$ cat config.mk
export PLATFORM = ihp-sg13g2
export DESIGN_NAME = pwm_frame_ctrl_flat
export DESIGN_NICKNAME = d
export VERILOG_FILES = /design/src/rtl/pwm_frame_ctrl_if.sv /design/src/rtl/pwm_frame_ctrl.sv /design/src/flat_wrapper.sv
export SDC_FILE = /design/constraint.sdc
export NUM_CORES = 1
export LEC_CHECK = 0
export BUFFER_PORTS_ARGS = -buffer_cell sg13g2_buf_2
export CORE_AREA = 20 20 83 86
export CTS_CLUSTER_DIAMETER = 150
export CTS_CLUSTER_SIZE = 8
export DETAILED_ROUTE_END_ITERATION = 7
export DIE_AREA = 0 0 103 106
export HOLD_SLACK_MARGIN = 0.08
export PLACE_DENSITY_LB_ADDON = 0.1
export SYNTH_ARGS = -nofsm -noshare
export SYNTH_HDL_FRONTEND = slang
export SYNTH_SLANG_ARGS = --single-unit
$ cat constraint.sdc
create_clock -name clk -period 1.8 [get_ports clk]
set_input_delay 0 -clock clk [delete_from_list [all_inputs] [get_ports clk]]
set_output_delay 0 -clock clk [all_outputs]
set_load 0.02 [all_outputs]
$ cat src/rtl/pwm_frame_ctrl_if.sv
// Upstream pixel-word stream into the PWM frame controller (valid/ready).
interface pwm_frame_ctrl_if #(
  parameter int DWIDTH = 8
);
  logic              s_valid;
  logic [DWIDTH-1:0] s_data;
  logic              s_ready;

  modport master (output s_valid, output s_data, input s_ready);
  modport slave  (input s_valid, input s_data, output s_ready);
endinterface

$ cat src/rtl/pwm_frame_ctrl.sv
// Line sequencer for a PWM channel array: shifts in one line of pixel words,
// latches it into the compare registers and runs the shared prescaled count.
module pwm_frame_ctrl #(
  parameter int DWIDTH   = 8,
  parameter int STAGE    = 8,
  parameter int PRESCALE = 1
) (
  input  logic              clk,
  input  logic              rst,
  input  logic              start,
  input  logic              stop,
  pwm_frame_ctrl_if.slave   s_if,
  output logic              sh_en,
  output logic [DWIDTH-1:0] sh_data,
  output logic              latch,
  output logic [DWIDTH-1:0] count,
  output logic              pwm_run,
  output logic              frame_done,
  output logic              underrun
);
  localparam int WCW = $clog2(STAGE + 1);
  localparam int PW  = (PRESCALE > 1) ? $clog2(PRESCALE) : 1;
  localparam logic [WCW-1:0]    WC_FULL  = WCW'(STAGE);
  localparam logic [PW-1:0]     PRE_LAST = PW'(PRESCALE - 1);
  localparam logic [DWIDTH-1:0] CNT_LAST = {DWIDTH{1'b1}};

  typedef enum logic [1:0] {
    IDLE  = 2'd0,
    FILL  = 2'd1,
    LATCH = 2'd2,
    RUN   = 2'd3
  } state_e;

  state_e            state_q, state_d;
  logic [WCW-1:0]    wcnt_q, wcnt_d;
  logic [PW-1:0]     pre_q, pre_d;
  logic [DWIDTH-1:0] count_q, count_d;
  logic              stop_pending_q, stop_pending_d;
  logic              underrun_q, underrun_d;

  logic              ready_s;
  logic              xfer_s;
  logic              tick_s;
  logic              period_end_s;
  logic              latch_s;
  logic              frame_done_s;
  logic [WCW-1:0]    wcnt_inc_s;

  // Handshake qualification and prescaled period-end detection.
  always_comb begin
    ready_s      = ((state_q == FILL) || (state_q == RUN)) && (wcnt_q < WC_FULL);
    xfer_s       = s_if.s_valid && ready_s;
    wcnt_inc_s   = wcnt_q + WCW'(xfer_s);
    tick_s       = (state_q == RUN) && (pre_q == PRE_LAST);
    period_end_s = tick_s && (count_q == CNT_LAST);
  end

  // Next-state and strobe decode for the line sequencer.
  always_comb begin
    state_d        = state_q;
    wcnt_d         = wcnt_inc_s;
    pre_d          = pre_q;
    count_d        = count_q;
    stop_pending_d = stop_pending_q;
    underrun_d     = underrun_q;
    latch_s        = 1'b0;
    frame_done_s   = 1'b0;
    case (state_q)
      IDLE: begin
        wcnt_d         = '0;
        pre_d          = '0;
        count_d        = '0;
        stop_pending_d = 1'b0;
        if (start && !stop) begin
          state_d    = FILL;
          underrun_d = 1'b0;
        end else begin
          state_d = IDLE;
        end
      end
      FILL: begin
        // A stop discards the partial line; the next start needs a full line.
        if (stop) begin
          state_d = IDLE;
          wcnt_d  = '0;
        end else if (wcnt_inc_s == WC_FULL) begin
          state_d = LATCH;
        end else begin
          state_d = FILL;
        end
      end
      LATCH: begin
        latch_s = 1'b1;
        wcnt_d  = '0;
        pre_d   = '0;
        count_d = '0;
        state_d = RUN;
        if (stop) begin
          stop_pending_d = 1'b1;
        end else begin
          stop_pending_d = stop_pending_q;
        end
      end
      RUN: begin
        pre_d   = tick_s ? '0 : (pre_q + PW'(1'b1));
        count_d = tick_s ? (count_q + DWIDTH'(1'b1)) : count_q;
        if (period_end_s) begin
          frame_done_s = 1'b1;
          pre_d        = '0;
          count_d      = '0;
          if (stop_pending_q || stop) begin
            state_d        = IDLE;
            wcnt_d         = '0;
            stop_pending_d = 1'b0;
          end else if (wcnt_q == WC_FULL) begin
            // Seamless reload: the next line was ready in time.
            latch_s = 1'b1;
            wcnt_d  = '0;
            state_d = RUN;
          end else begin
            underrun_d = 1'b1;
            state_d    = FILL;
          end
        end else begin
          state_d = RUN;
          if (stop) begin
            stop_pending_d = 1'b1;
          end else begin
            stop_pending_d = stop_pending_q;
          end
        end
      end
      default: begin
        state_d        = IDLE;
        wcnt_d         = '0;
        pre_d          = '0;
        count_d        = '0;
        stop_pending_d = 1'b0;
      end
    endcase
  end

  // State and datapath registers with synchronous reset.
  always_ff @(posedge clk) begin
    if (rst) begin
      state_q        <= IDLE;
      wcnt_q         <= '0;
      pre_q          <= '0;
      count_q        <= '0;
      stop_pending_q <= 1'b0;
      underrun_q     <= 1'b0;
    end else begin
      state_q        <= state_d;
      wcnt_q         <= wcnt_d;
      pre_q          <= pre_d;
      count_q        <= count_d;
      stop_pending_q <= stop_pending_d;
      underrun_q     <= underrun_d;
    end
  end

  assign s_if.s_ready = ready_s;
  assign sh_en        = xfer_s;
  assign sh_data      = s_if.s_data;
  assign latch        = latch_s;
  assign frame_done   = frame_done_s;
  assign count        = count_q;
  assign pwm_run      = (state_q == RUN);
  assign underrun     = underrun_q;
endmodule

$ cat src/flat_wrapper.sv
// flat-port wrapper written by rule: the top's interface ports become plain ports
module pwm_frame_ctrl_flat 
#(
  parameter int DWIDTH   = 8,
  parameter int STAGE    = 8,
  parameter int PRESCALE = 1
)
  (clk, rst, start, stop, sh_en, sh_data, latch, count, pwm_run, frame_done, underrun, s_if_s_valid, s_if_s_data, s_if_s_ready);
  pwm_frame_ctrl_if #(.DWIDTH(DWIDTH)) s_if_i ();
  input  logic clk;
  input  logic rst;
  input  logic start;
  input  logic stop;
  output logic sh_en;
  output logic [DWIDTH-1:0] sh_data;
  output logic latch;
  output logic [DWIDTH-1:0] count;
  output logic pwm_run;
  output logic frame_done;
  output logic underrun;
  input wire logic [$bits(s_if_i.s_valid)-1:0] s_if_s_valid;
  input wire logic [$bits(s_if_i.s_data)-1:0] s_if_s_data;
  output wire logic [$bits(s_if_i.s_ready)-1:0] s_if_s_ready;
  assign s_if_i.s_valid = s_if_s_valid;
  assign s_if_i.s_data = s_if_s_data;
  assign s_if_s_ready = s_if_i.s_ready;
  pwm_frame_ctrl #(.DWIDTH(DWIDTH), .STAGE(STAGE), .PRESCALE(PRESCALE)) u_core (.clk(clk), .rst(rst), .start(start), .stop(stop), .s_if(s_if_i), .sh_en(sh_en), .sh_data(sh_data), .latch(latch), .count(count), .pwm_run(pwm_run), .frame_done(frame_done), .underrun(underrun));
endmodule
Word level (Yosys, flattened, before mapping):

Index checks and enable logic that the tools add are counted.

* register bits after elaboration: 17
* output and inout port bits: 22
* bits of input ports: 13

* reduce and logical (&&, ||, !) cells: 16
* bitwise logic cells: 1
* equal/unequal tests: 12
* add/sub/neg operators: 3
* $lt $le $gt $ge: 1
* mux-type cells: 33

Operator list (number)
* 4-bit two-way mux: 4
* 8-bit two-way mux: 2
* 8-bit case mux with 2 select lines: 1
* 1-bit two-way mux: 15
* 4-bit case mux with 3 select lines: 1
* 2-bit two-way mux: 5
* 8-bit by 1-bit adder with 8-bit output (second input constant): 1
* 4-bit equality test (second input constant): 2
* 8-bit equality test (second input constant): 1
* 2-bit case mux with 4 select lines: 1
* 1-bit case mux with 2 select lines: 3
* 1-bit logical AND: 5
* 5-bit AND reduction: 1
* 4-bit by 1-bit adder with 4-bit output: 1
* 2-bit equality test (second input constant): 2
* 4-bit < comparator (second input constant): 1
* 2-bit by 1-bit != test with 1-bit output (second input constant): 2
* 2-bit != test (second input constant): 2
* 2-bit AND reduction: 2
* 2-bit nonzero test: 2
* 3-bit by 1-bit != test with 1-bit output (second input constant): 1
* 3-bit != test (second input constant): 1
* 1-bit case mux with 3 select lines: 1
* 3-bit nonzero test: 1
* 7 further kinds: 8

Depth between registers and ports, before layout:

Gate-level depths: netlist of run 1.

* word-level depth: 9
* mapped depth: 5

Worst setup path before layout of run 1:

OpenSTA, ideal clock, no wires.

* path type: reg-to-reg
* from: reg u_core.count_q[1] (netlist: u_core.count[1])
* to: reg u_core.underrun_q (netlist: u_core.underrun)
* library setup time: 0.138 ns
* period minus slack after synthesis: 1.008 ns
* setup slack: 0.792 ns
* arrival: 0.870 ns
* cell stages (with the launch flop): 5
* path through: dfrbpq_1 nand4_1 nor3_2 nand4_1 a221oi_1

* cells in the longest elaborated chain, start to end: 4

Ends and longest elaborated chain
* from (decl): line pwm_frame_ctrl.sv:37 `logic [DWIDTH-1:0] count_q, count_d;`
* from (signal assigned): line pwm_frame_ctrl.sv:156 `count_q <= count_d;`
* 8-bit equality test: line pwm_frame_ctrl.sv:55 `period_end_s = tick_s && (count_q == CNT_LAST);`
* 1-bit logical AND: line pwm_frame_ctrl.sv:55
* 2-bit by 1-bit != test with 1-bit output (no line)
* 5-bit AND reduction (no line)
* to (signal assigned): line pwm_frame_ctrl.sv:158 `underrun_q <= underrun_d;`
* to (decl): line pwm_frame_ctrl.sv:39 `logic underrun_q, underrun_d;`

No other way between the ends.
A chain may end at the register's enable or synchronous reset.

Final worst setup path of run 1:

Ends and elaborated chain as after synthesis.

==> results of run 1 <==
## worst paths after layout
path / endpoint / slack, ns
min reg2reg: u_core.pre_q$_SDFFE_PP0P_ / 0.31
min: u_core.pre_q$_SDFFE_PP0P_ / 0.31
max reg2reg: u_core.underrun$_SDFFE_PP0P_ / 0.37
max: u_core.underrun$_SDFFE_PP0P_ / 0.37
## state kept, by name, indices dropped and copies added, names as in the netlist
name,flops
u_core.count,8
u_core.state_q,2
u_core.pre_q,1
u_core.wcnt_q,4
u_core.underrun,1
u_core.stop_pending_q,1
## layout by cell type (no fill, tap or decap), drive strengths merged
cell          n
dlygate4sd3  13
inv           8
nor3          5
a22oi         2
nand2b        4
nand2         7
xor2          8
nor4          2
a221oi        3
nand3         4
and2          3
tiehi        17
a21oi         4
and3          1
o21ai         4
nand3b        1
xnor2         3
a21o          1
nor2b         4
and4          2
nor2         13
or3           1
nand4         6
buf          26
dfrbpq       17
## critical path, cell delays in order (launching register included)
cell and delay, ns:
dfrbpq_1 0.25, nand4_1 0.21, nor3_2 0.20, nand4_1 0.14
a221oi_1 0.13, dlygate4sd3_1 0.39
## cells by family (layout without fill, tap and decap cells)
family,Yosys count,count (layout),share of synthesized area (%)
buffers and inverters,16,47,6.98
AOI/OAI and AO/OA,14,14,8.52
DFF,17,17,47.1
xor gates and xnor gates,11,11,9.04
and+or+nand+nor,53,53,27.9
other,1,17,0.411
## through the flow
step | power (W) | instances | setup slack, ns | cell area, um^2
after floorplan | 0.000542 | 128 | 0.792 | 1880
after global placement | 0.000539 | 138 | 0.757 | 1970
after detailed placement | 0.000540 | 138 | 0.732 | 1970
after CTS | 0.000709 | 159 | 0.355 | 2250
after global routing | 0.000730 | 159 | 0.266 | 2250
final | 0.000703 | 159 | 0.366 | 2250
## repair_timing
item | in CTS | in global routing
hold endpoints to repair | 13 | 0
endpoints found under the setup margin | 0 | 0
hold buffers | 13 | 0
setup buffers | 0 | 0
## power by group
| group | internal, W | switching [W] | total [W] |
|---|---|---|---|
| registers | 0.000509 | 0.000000525 | 0.000509 |
| clock network | 0.0000602 | 0.0000882 | 0.000148 |
| logic | 0.0000212 | 0.0000239 | 0.0000452 |
## per-layer routing
layer	up-vias	global-route usage (%)
Metal4	0	0
Metal5	-	0
Metal2	379	13.2
Metal1	464	-
Metal3	16	7.37
## cell type report
cell class              instances  area, um^2
flip-flops and latches         17         833
clock buffers                   5        45.4
clock inverters                 3        16.3
multi-input cells              78         804
fillers                       207        1530
repair buffers                 34         397
inverters                       5        27.2
tie cells                      17         123
==> results.json, run 1 <==
{
  "wl_metal4_um": 52,
  "synth_top_area_share_pct": 47.1,
  "yosys_warnings": 1,
  "port_buffers": 18,
  "fin_nets": 171,
  "cp_max_fo": 6,
  "ios": 35,
  "hold_violations": 0,
  "routed_wl_mm": 3.56,
  "drt_first_pass_iters": 4,
  "min_period_ns": 1.43,
  "numCtsBuffers": 5,
  "clkSlewWorstSetupHoldPaths_ns": 0.06,
  "syn_to_final_growth_pct": 27.1,
  "die_height_um": 106,
  "wl_per_cell_um": 22.4,
  "fmax_ghz": 0.697,
  "setup_viol": 0,
  "top_layer": "Metal4",
  "synth.area.top_cells": "dfrbpq_1, xor2_1, nor2_1",
  "hpwl_mm": 2.47,
  "post_cts_resized": 0,
  "fin_setup_tns_ns": 0,
  "ys_types": 27,
  "dr_total_vias": 859,
  "syn_area_per_cell_um2": 15.8,
  "ir_drop_mv": 1.60,
  "rsz0062_at_grt": "no",
  "syn_area_um2": 1770,
  "synthCells": 112,
  "grt_overflow": 0,
  "viasPerCell": 5.40,
  "synthFlopType": "dfrbpq_1",
  "timing.final.crit_share_pct": 79.7,
  "hold_class": "flop to flop",
  "cts_num_sinks": 17,
  "wl_metal3_mm": 1.49,
  "drc": 0,
  "drive_gt1_share_pct": 16.4,
  "core_region_area_um2": 3770,
  "drv_fanout": 0,
  "worst_r2r_path_depth": 5,
  "fp-row-count": 16,
  "synthTopCellsByCount": "dfrbpq_1, nor2_1, buf_1",
  "crit_arrival_ns": 1.51,
  "grt_antenna_before_repair": 0,
  "taps": 0,
  "whs_ns": 0.312,
  "gp_congestion": 0.493,
  "dieArea_um2": 10900,
  "grt_first_pass_wirelength_mm": 5.70,
  "drt_iter0_drc": 37,
  "start_util_pct": 46.8,
  "cts_tree": "built",
  "clock_latency_ns": 0.19,
  "clock_path_buffers": 2,
  "max-cap-violations": 0,
  "track_usage_pct": 4.93,
  "grt_max_degree": 9,
  "yosys.area.top_type": "dfrbpq_1",
  "worstSetupPathType": "flop to flop",
  "drtAntennaViolNets": 0,
  "root_buffer": "buf_2",
  "finClkSkew_ns": 0.00570,
  "finish.utilization_pct": 59.5,
  "hold_depth": 2,
  "cp-end-kind": "flop",
  "tightest_slew_ns": 0.200,
  "p_per_area_nw_per_um2": 313,
  "status": "complete, no violations",
  "drv_slew": 0,
  "die_w_um": 103,
  "worstHoldStart": "u_core.pre_q$_SDFFE_PP0P_",
  "diodes": 0,
  "grt_pass1_vias": 917,
  "startpoint": "u_core.count[1]$_SDFFE_PP0P_",
  "htree_num_levels": 2,
  "ys_ff_latch": 17,
  "p_leak_nw": 106,
  "yosysSeqAreaShare_pct": 47.1,
  "slew_headroom_pct": 92.0,
  "crit_required_ns": 1.88,
  "worstReg2RegStart": "u_core.count[1]$_SDFFE_PP0P_",
  "cp-start-kind": "flop",
  "drt-metal2-wl_mm": 2.02,
  "synth.most_common_cell": "dfrbpq_1"
}
Note: power is estimated with default switching activity, not from simulation.
==> run 2, diff against run 1 <==
==> constraint.sdc (replaced) <==
create_clock -name clk -period 1.3 [get_ports clk]
set_input_delay 0 -clock clk [delete_from_list [all_inputs] [get_ports clk]]
set_output_delay 0 -clock clk [all_outputs]
set_load 0.02 [all_outputs]
==> run 2 against run 1 <==
Sequential share of layout area rose by 0.060 points. Largest power group unchanged. Setup slack got worse by 0.24 ns. Critical path type is now flop to primary output. First-iteration DRC count up 16%. Clock power rose by 34%.
==> results.json, run 2 (synthesized netlist as in run 1, its figures left out) <==
{
  "grt_first_pass_wirelength_mm": 5.59,
  "cp_cell_sequence": "nand4_1 > nor3_2 > nand4_1 > a21oi_1 > buf_2",
  "drtAntennaViolNets": 0,
  "min_period_ns": 1.18,
  "core_region_area_um2": 3770,
  "syn_to_final_growth_pct": 26.9,
  "drt-metal2-wl_mm": 1.91,
  "setup_viol": 0,
  "dr_total_vias": 897,
  "hold_class": "primary input to flop",
  "cp_slowest_cell": "dfrbpq_1",
  "worstSetupPathType": "flop to primary output",
  "ios": 35,
  "layout_common_cells": "buf_2, dfrbpq_1, tiehi, nor2_1, dlygate4sd3_1",
  "fillers": 218,
  "clkSlewWorstSetupHoldPaths_ns": 0.05,
  "grt_overflow": 0,
  "drive_gt1_share_pct": 16.1,
  "track_usage_pct": 4.88,
  "grt_pass1_vias": 900,
  "drv_slew": 0,
  "cts_tree": "built",
  "multi_input_area_um2": 804,
  "hold_violations": 0,
  "die_w_um": 103,
  "htree_num_levels": 2,
  "final_common_cell": "buf_2",
  "start_util_pct": 46.8,
  "max-cap-violations": 0,
  "wl_per_cell_um": 22.0,
  "p_leak_nw": 103,
  "clock_latency_ns": 0.19,
  "drt_first_pass_iters": 4,
  "drv_fanout": 0,
  "clock_path_buffers": 2,
  "register_area_um2": 833,
  "dieArea_um2": 10900,
  "power_w": 0.000966,
  "finClkSkew_ns": 0.00220,
  "largest_reg_flops": 8,
  "wl_metal3_mm": 1.49,
  "cts_num_sinks": 17,
  "fmax_ghz": 0.850,
  "root_buffer": "buf_2",
  "crit_required_ns": 1.30,
  "timing.final.crit_share_pct": 90.4,
  "viasPerCell": 5.57,
  "drc": 0,
  "tightest_slew_ns": 0.193,
  "slew_headroom_pct": 92.3,
  "routed_wl_mm": 3.54,
  "crit_arrival_ns": 1.18,
  "reg2reg_slack_ns": 0.21,
  "cp-start-kind": "flop",
  "p_per_area_nw_per_um2": 431,
  "cp-end-kind": "primary output",
  "grt_max_degree": 9,
  "fp-row-count": 16,
  "status": "complete, no violations",
  "cpMostUsedCell": "nand4_1",
  "cp_max_fo": 6,
  "finish.utilization_pct": 59.4,
  "die_height_um": 106,
  "taps": 0,
  "cp_slowest_stage_delay_ns": 0.24,
  "wl_metal4_um": 149,
  "hpwl_mm": 2.36,
  "numCtsBuffers": 5,
  "post_cts_resized": 0,
  "drt_iter0_drc": 43,
  "gp_congestion": 0.493,
  "grt_antenna_before_repair": 0,
  "diodes": 0,
  "port_buffers": 18,
  "ir_drop_mv": 3.28,
  "fin_nets": 173
}
[run 2: changes by cell type in the layout (fill, tap and decap cells not counted)]
cell and delta:
buf_1 +4, dlygate4sd3_1 -2
[run 2: area by class of cell]
type                            instances  share of cell area (%)
Clock buffer                            5                    2.02
Clock inverter                          3                   0.728
Inverter                                5                    1.21
Multi-Input combinational cell         78                    35.8
Sequential cell                        17                    37.1
Tie cell                               17                    5.50
Timing Repair Buffer                   36                    17.6
[run 2: final timing paths]
path,from,to,depth (start not counted)
hold / removal,s_if_s_valid,u_core.wcnt_q[1]$_SDFF_PP0_,4
setup reg to reg,u_core.count[1]$_SDFFE_PP0P_,u_core.wcnt_q[1]$_SDFF_PP0_,5
hold reg to reg,u_core.underrun$_SDFFE_PP0P_,u_core.underrun$_SDFFE_PP0P_,2
setup / recovery,u_core.count[1]$_SDFFE_PP0P_,latch,5
[run 2: timing repair]
action / 4_1_cts / 5_1_grt
hold endpoints to repair: 12 / 0
setup buffers: 0 / 3
endpoints found under the setup margin: 0 / 1
hold buffers: 11 / 0
[run 2: metrics by stage]
step	hold slack [ns]	std cells	setup WS [ns]	TNS [ns]	instance area, um^2
after floorplan	0.0558	128	0.292	0	1880
after global placement	0.0000799	139	0.265	0	1980
after detailed placement	0.0000799	139	0.250	0	1980
after CTS	0.0808	158	0.0979	0	2220
after global routing	0.0900	161	-0.0123	-0.0123	2240
final	0.0851	161	0.124	0	2240
[run 2: worst max-delay path: cells and delay by family (launching register included)]
kind | cells | cell delay, ns
AOI/OAI and AO/OA | 1 | 0.10
buffers and inverters | 1 | 0.12
DFF | 1 | 0.24
and+or+nand+nor | 3 | 0.53
[run 2: per-layer routing]
metal / global-route usage, % / share of wire [%] / up-vias
Metal5: 0 / 0 / -
Metal4: 0 / 4.2 / 0
Metal3: 7.14 / 42 / 24
Metal2: 13.3 / 54 / 402
Metal1: - / - / 471
[run 2: where the power goes]
part | total (W) | internal [W] | switching [W]
registers | 0.000706 | 0.000705 | 0.000000858
clock network | 0.000199 | 0.0000831 | 0.000116
logic | 0.0000606 | 0.0000281 | 0.0000325
total | 0.000966 | 0.000816 | 0.000150
==> run 3, diff against run 2 <==
--- a/config.mk
+++ b/config.mk
@@ -7,6 +7,7 @@
 export LEC_CHECK = 0
 export BUFFER_PORTS_ARGS = -buffer_cell sg13g2_buf_2
 export CORE_AREA = 20 20 83 86
+export CTS_BUF_LIST = sg13g2_buf_8
 export CTS_CLUSTER_DIAMETER = 150
 export CTS_CLUSTER_SIZE = 8
 export DETAILED_ROUTE_END_ITERATION = 7
==> run 3 against run 2 <==
Clock skew is 0.0013 ns lower. Via count is 3.5% lower. Sequential share of layout area shrank 0.30 points. Setup slack better by 0.041 ns. Die area unchanged. Fmax grew 3.6%. Flip-flop and latch count unchanged. Cell count is 3.1% lower. Cell area is 0.81% higher. Sequential power up 0.7%. Wire length increased by 0.99%.
==> results.json, run 3 (synthesized netlist as in run 1, its figures left out) <==
{
  "clock_latency_ns": 0.14,
  "switching_share_pct": 14.7,
  "die_w_um": 103,
  "largest_reg_flops": 8,
  "worst_r2r_path_depth": 4,
  "start_util_pct": 46.8,
  "fin_nets": 168,
  "whs_ns": 0.110,
  "wl_per_cell_um": 22.9,
  "min_period_ns": 1.14,
  "cp_slowest_stage_delay_ns": 0.24,
  "clock_path_buffers": 2,
  "cp_cell_sequence": "nand4_1 > nor3_2 > nand4_1 > a21oi_1 > buf_2",
  "hold_class": "primary input to flop",
  "cp-start-kind": "flop",
  "setup_viol": 0,
  "timing.final.crit_share_pct": 87.3,
  "final_area_um2": 2260,
  "drt_first_pass_iters": 4,
  "grt_overflow": 0,
  "die_height_um": 106,
  "root_buffer": "buf_8",
  "layout_common_cells": "buf_2, dfrbpq_1, tiehi, nor2_1, dlygate4sd3_1",
  "share_comb_of_total_power_pct": 4.8,
  "crit_family": "simple AND/OR/NAND/NOR gates",
  "core_region_area_um2": 3770,
  "port_buffers": 18,
  "dpl_cell_area_um2": 1980,
  "fp-row-count": 16,
  "syn_to_final_growth_pct": 27.9,
  "cts_tree": "built",
  "rsz0062_at_grt": "no",
  "hold_depth": 3,
  "gp_congestion": 0.493,
  "grt_max_degree": 9,
  "post-cts-setup-buffers": 0,
  "use_metal3_pct": 7.08,
  "fin_setup_tns_ns": 0,
  "grt_pass1_vias": 887,
  "dieArea_um2": 10900,
  "wl_metal4_um": 139,
  "worstHoldStart": "stop",
  "fmax_ghz": 0.881,
  "worstReg2RegStart": "u_core.count[0]$_SDFFE_PP0P_",
  "grt_first_pass_wirelength_mm": 5.60,
  "cp-end-kind": "primary output",
  "drive_gt1_share_pct": 16.7,
  "drt_iter0_drc": 66,
  "clkPwrFrac_pct": 36.0,
  "finClkSkew_ns": 0.000876,
  "worstSetupPathType": "flop to primary output",
  "slew_headroom_pct": 92.1,
  "hpwl_mm": 2.36,
  "p_leak_nw": 104,
  "drv_fanout": 0,
  "max-cap-violations": 0,
  "grt_use_metal4_pct": 0,
  "taps": 0,
  "ir_drop_mv": 4.33,
  "crit_arrival_ns": 1.14,
  "dpl_worst_slack_ns": 0.250,
  "viasPerCell": 5.55,
  "drc": 0,
  "track_usage_pct": 4.93,
  "postCtsHoldBufs": 9,
  "cts_num_sinks": 17,
  "drt-metal2-wl_mm": 2.00,
  "ios": 35,
  "p_per_area_nw_per_um2": 531,
  "fillers": 210,
  "multi_input_area_um2": 804,
  "clkSlewWorstSetupHoldPaths_ns": 0.02,
  "htree_num_levels": 2,
  "drv_slew": 0,
  "cp_max_fo": 7,
  "status": "complete, no violations",
  "layout_setup_ws_ns": 0.165,
  "cp_slowest_cell": "dfrbpq_1",
  "routed_wl_mm": 3.58,
  "cpMostUsedCell": "nand4_1",
  "final_common_cell": "buf_2",
  "p_sw_w": 0.000176,
  "grt_antenna_before_repair": 0,
  "diodes": 0,
  "register_area_um2": 833,
  "hold_violations": 0,
  "grt_busiest_layer": "Metal2",
  "crit_required_ns": 1.30,
  "metal2_usage_pct": 13.7,
  "timing.critical_path.buf_inv": 1,
  "p_int_w": 0.00102,
  "numCtsBuffers": 5,
  "seq_power_share_pct": 59.2,
  "drtAntennaViolNets": 0,
  "startpoint": "u_core.count[0]$_SDFFE_PP0P_",
  "tightest_slew_ns": 0.199,
  "post_cts_resized": 0,
  "cp_num_cells": 5,
  "wl_metal3_mm": 1.44,
  "dr_total_vias": 866
}
-- run 3: cell count changes in the layout (fill, tap and decap cells not counted) --
cell / change
buf_2: -5
buf_1: -3
buf_8: +5
dlygate4sd3_1: -2
-- run 3: layer usage --
| layer | vias up | share of wire [%] |
|---|---|---|
| Metal5 | - | 0 |
| Metal4 | 0 | 3.9 |
| Metal3 | 22 | 40 |
| Metal2 | 378 | 56 |
| Metal1 | 466 | - |
-- run 3: per-stage QoR --
step / utilization, % / cells / total power [W]
after floorplan: - / 128 / 0.000751
after global placement: 52.5 / 139 / 0.000748
after detailed placement: 52.5 / 139 / 0.000747
after CTS: 59.9 / 156 / 0.00121
after global routing: 59.9 / 156 / 0.00124
final: 59.9 / 156 / 0.00120
-- run 3: power groups by stage --
stage / Combinational, W / Sequential [W] / Clock, W
CTS: 0.0000562 / 0.000711 / 0.000445
global route: 0.0000623 / 0.000711 / 0.000466
finish: 0.0000571 / 0.000711 / 0.000433
detailed placement: 0.0000303 / 0.000717 / 0
floorplan: 0.0000342 / 0.000717 / 0
global placement: 0.0000305 / 0.000717 / 0
-- run 3: layout make-up --
cell class	instances	area share (%)
Clock buffer	5	5.22
Clock inverter	3	0.722
Inverter	5	1.20
Multi-Input combinational cell	78	35.6
Sequential cell	17	36.8
Tie cell	17	5.46
Timing Repair Buffer	31	15.0
-- run 3: worst paths after layout --
kind / endpoint / slack (ns)
setup / recovery: latch / 0.16
hold / removal: u_core.stop_pending_q$_SDFFE_PP0P_ / 0.11
setup reg to reg: u_core.underrun$_SDFFE_PP0P_ / 0.24
hold reg to reg: u_core.underrun$_SDFFE_PP0P_ / 0.30
-- run 3: worst reg2reg max path, delay by kind of cell, from the launching register on --
kind,cells,stage delay [ns]
DFF,1,0.24
and+or+nand+nor,3,0.56
AOI/OAI and AO/OA,1,0.14
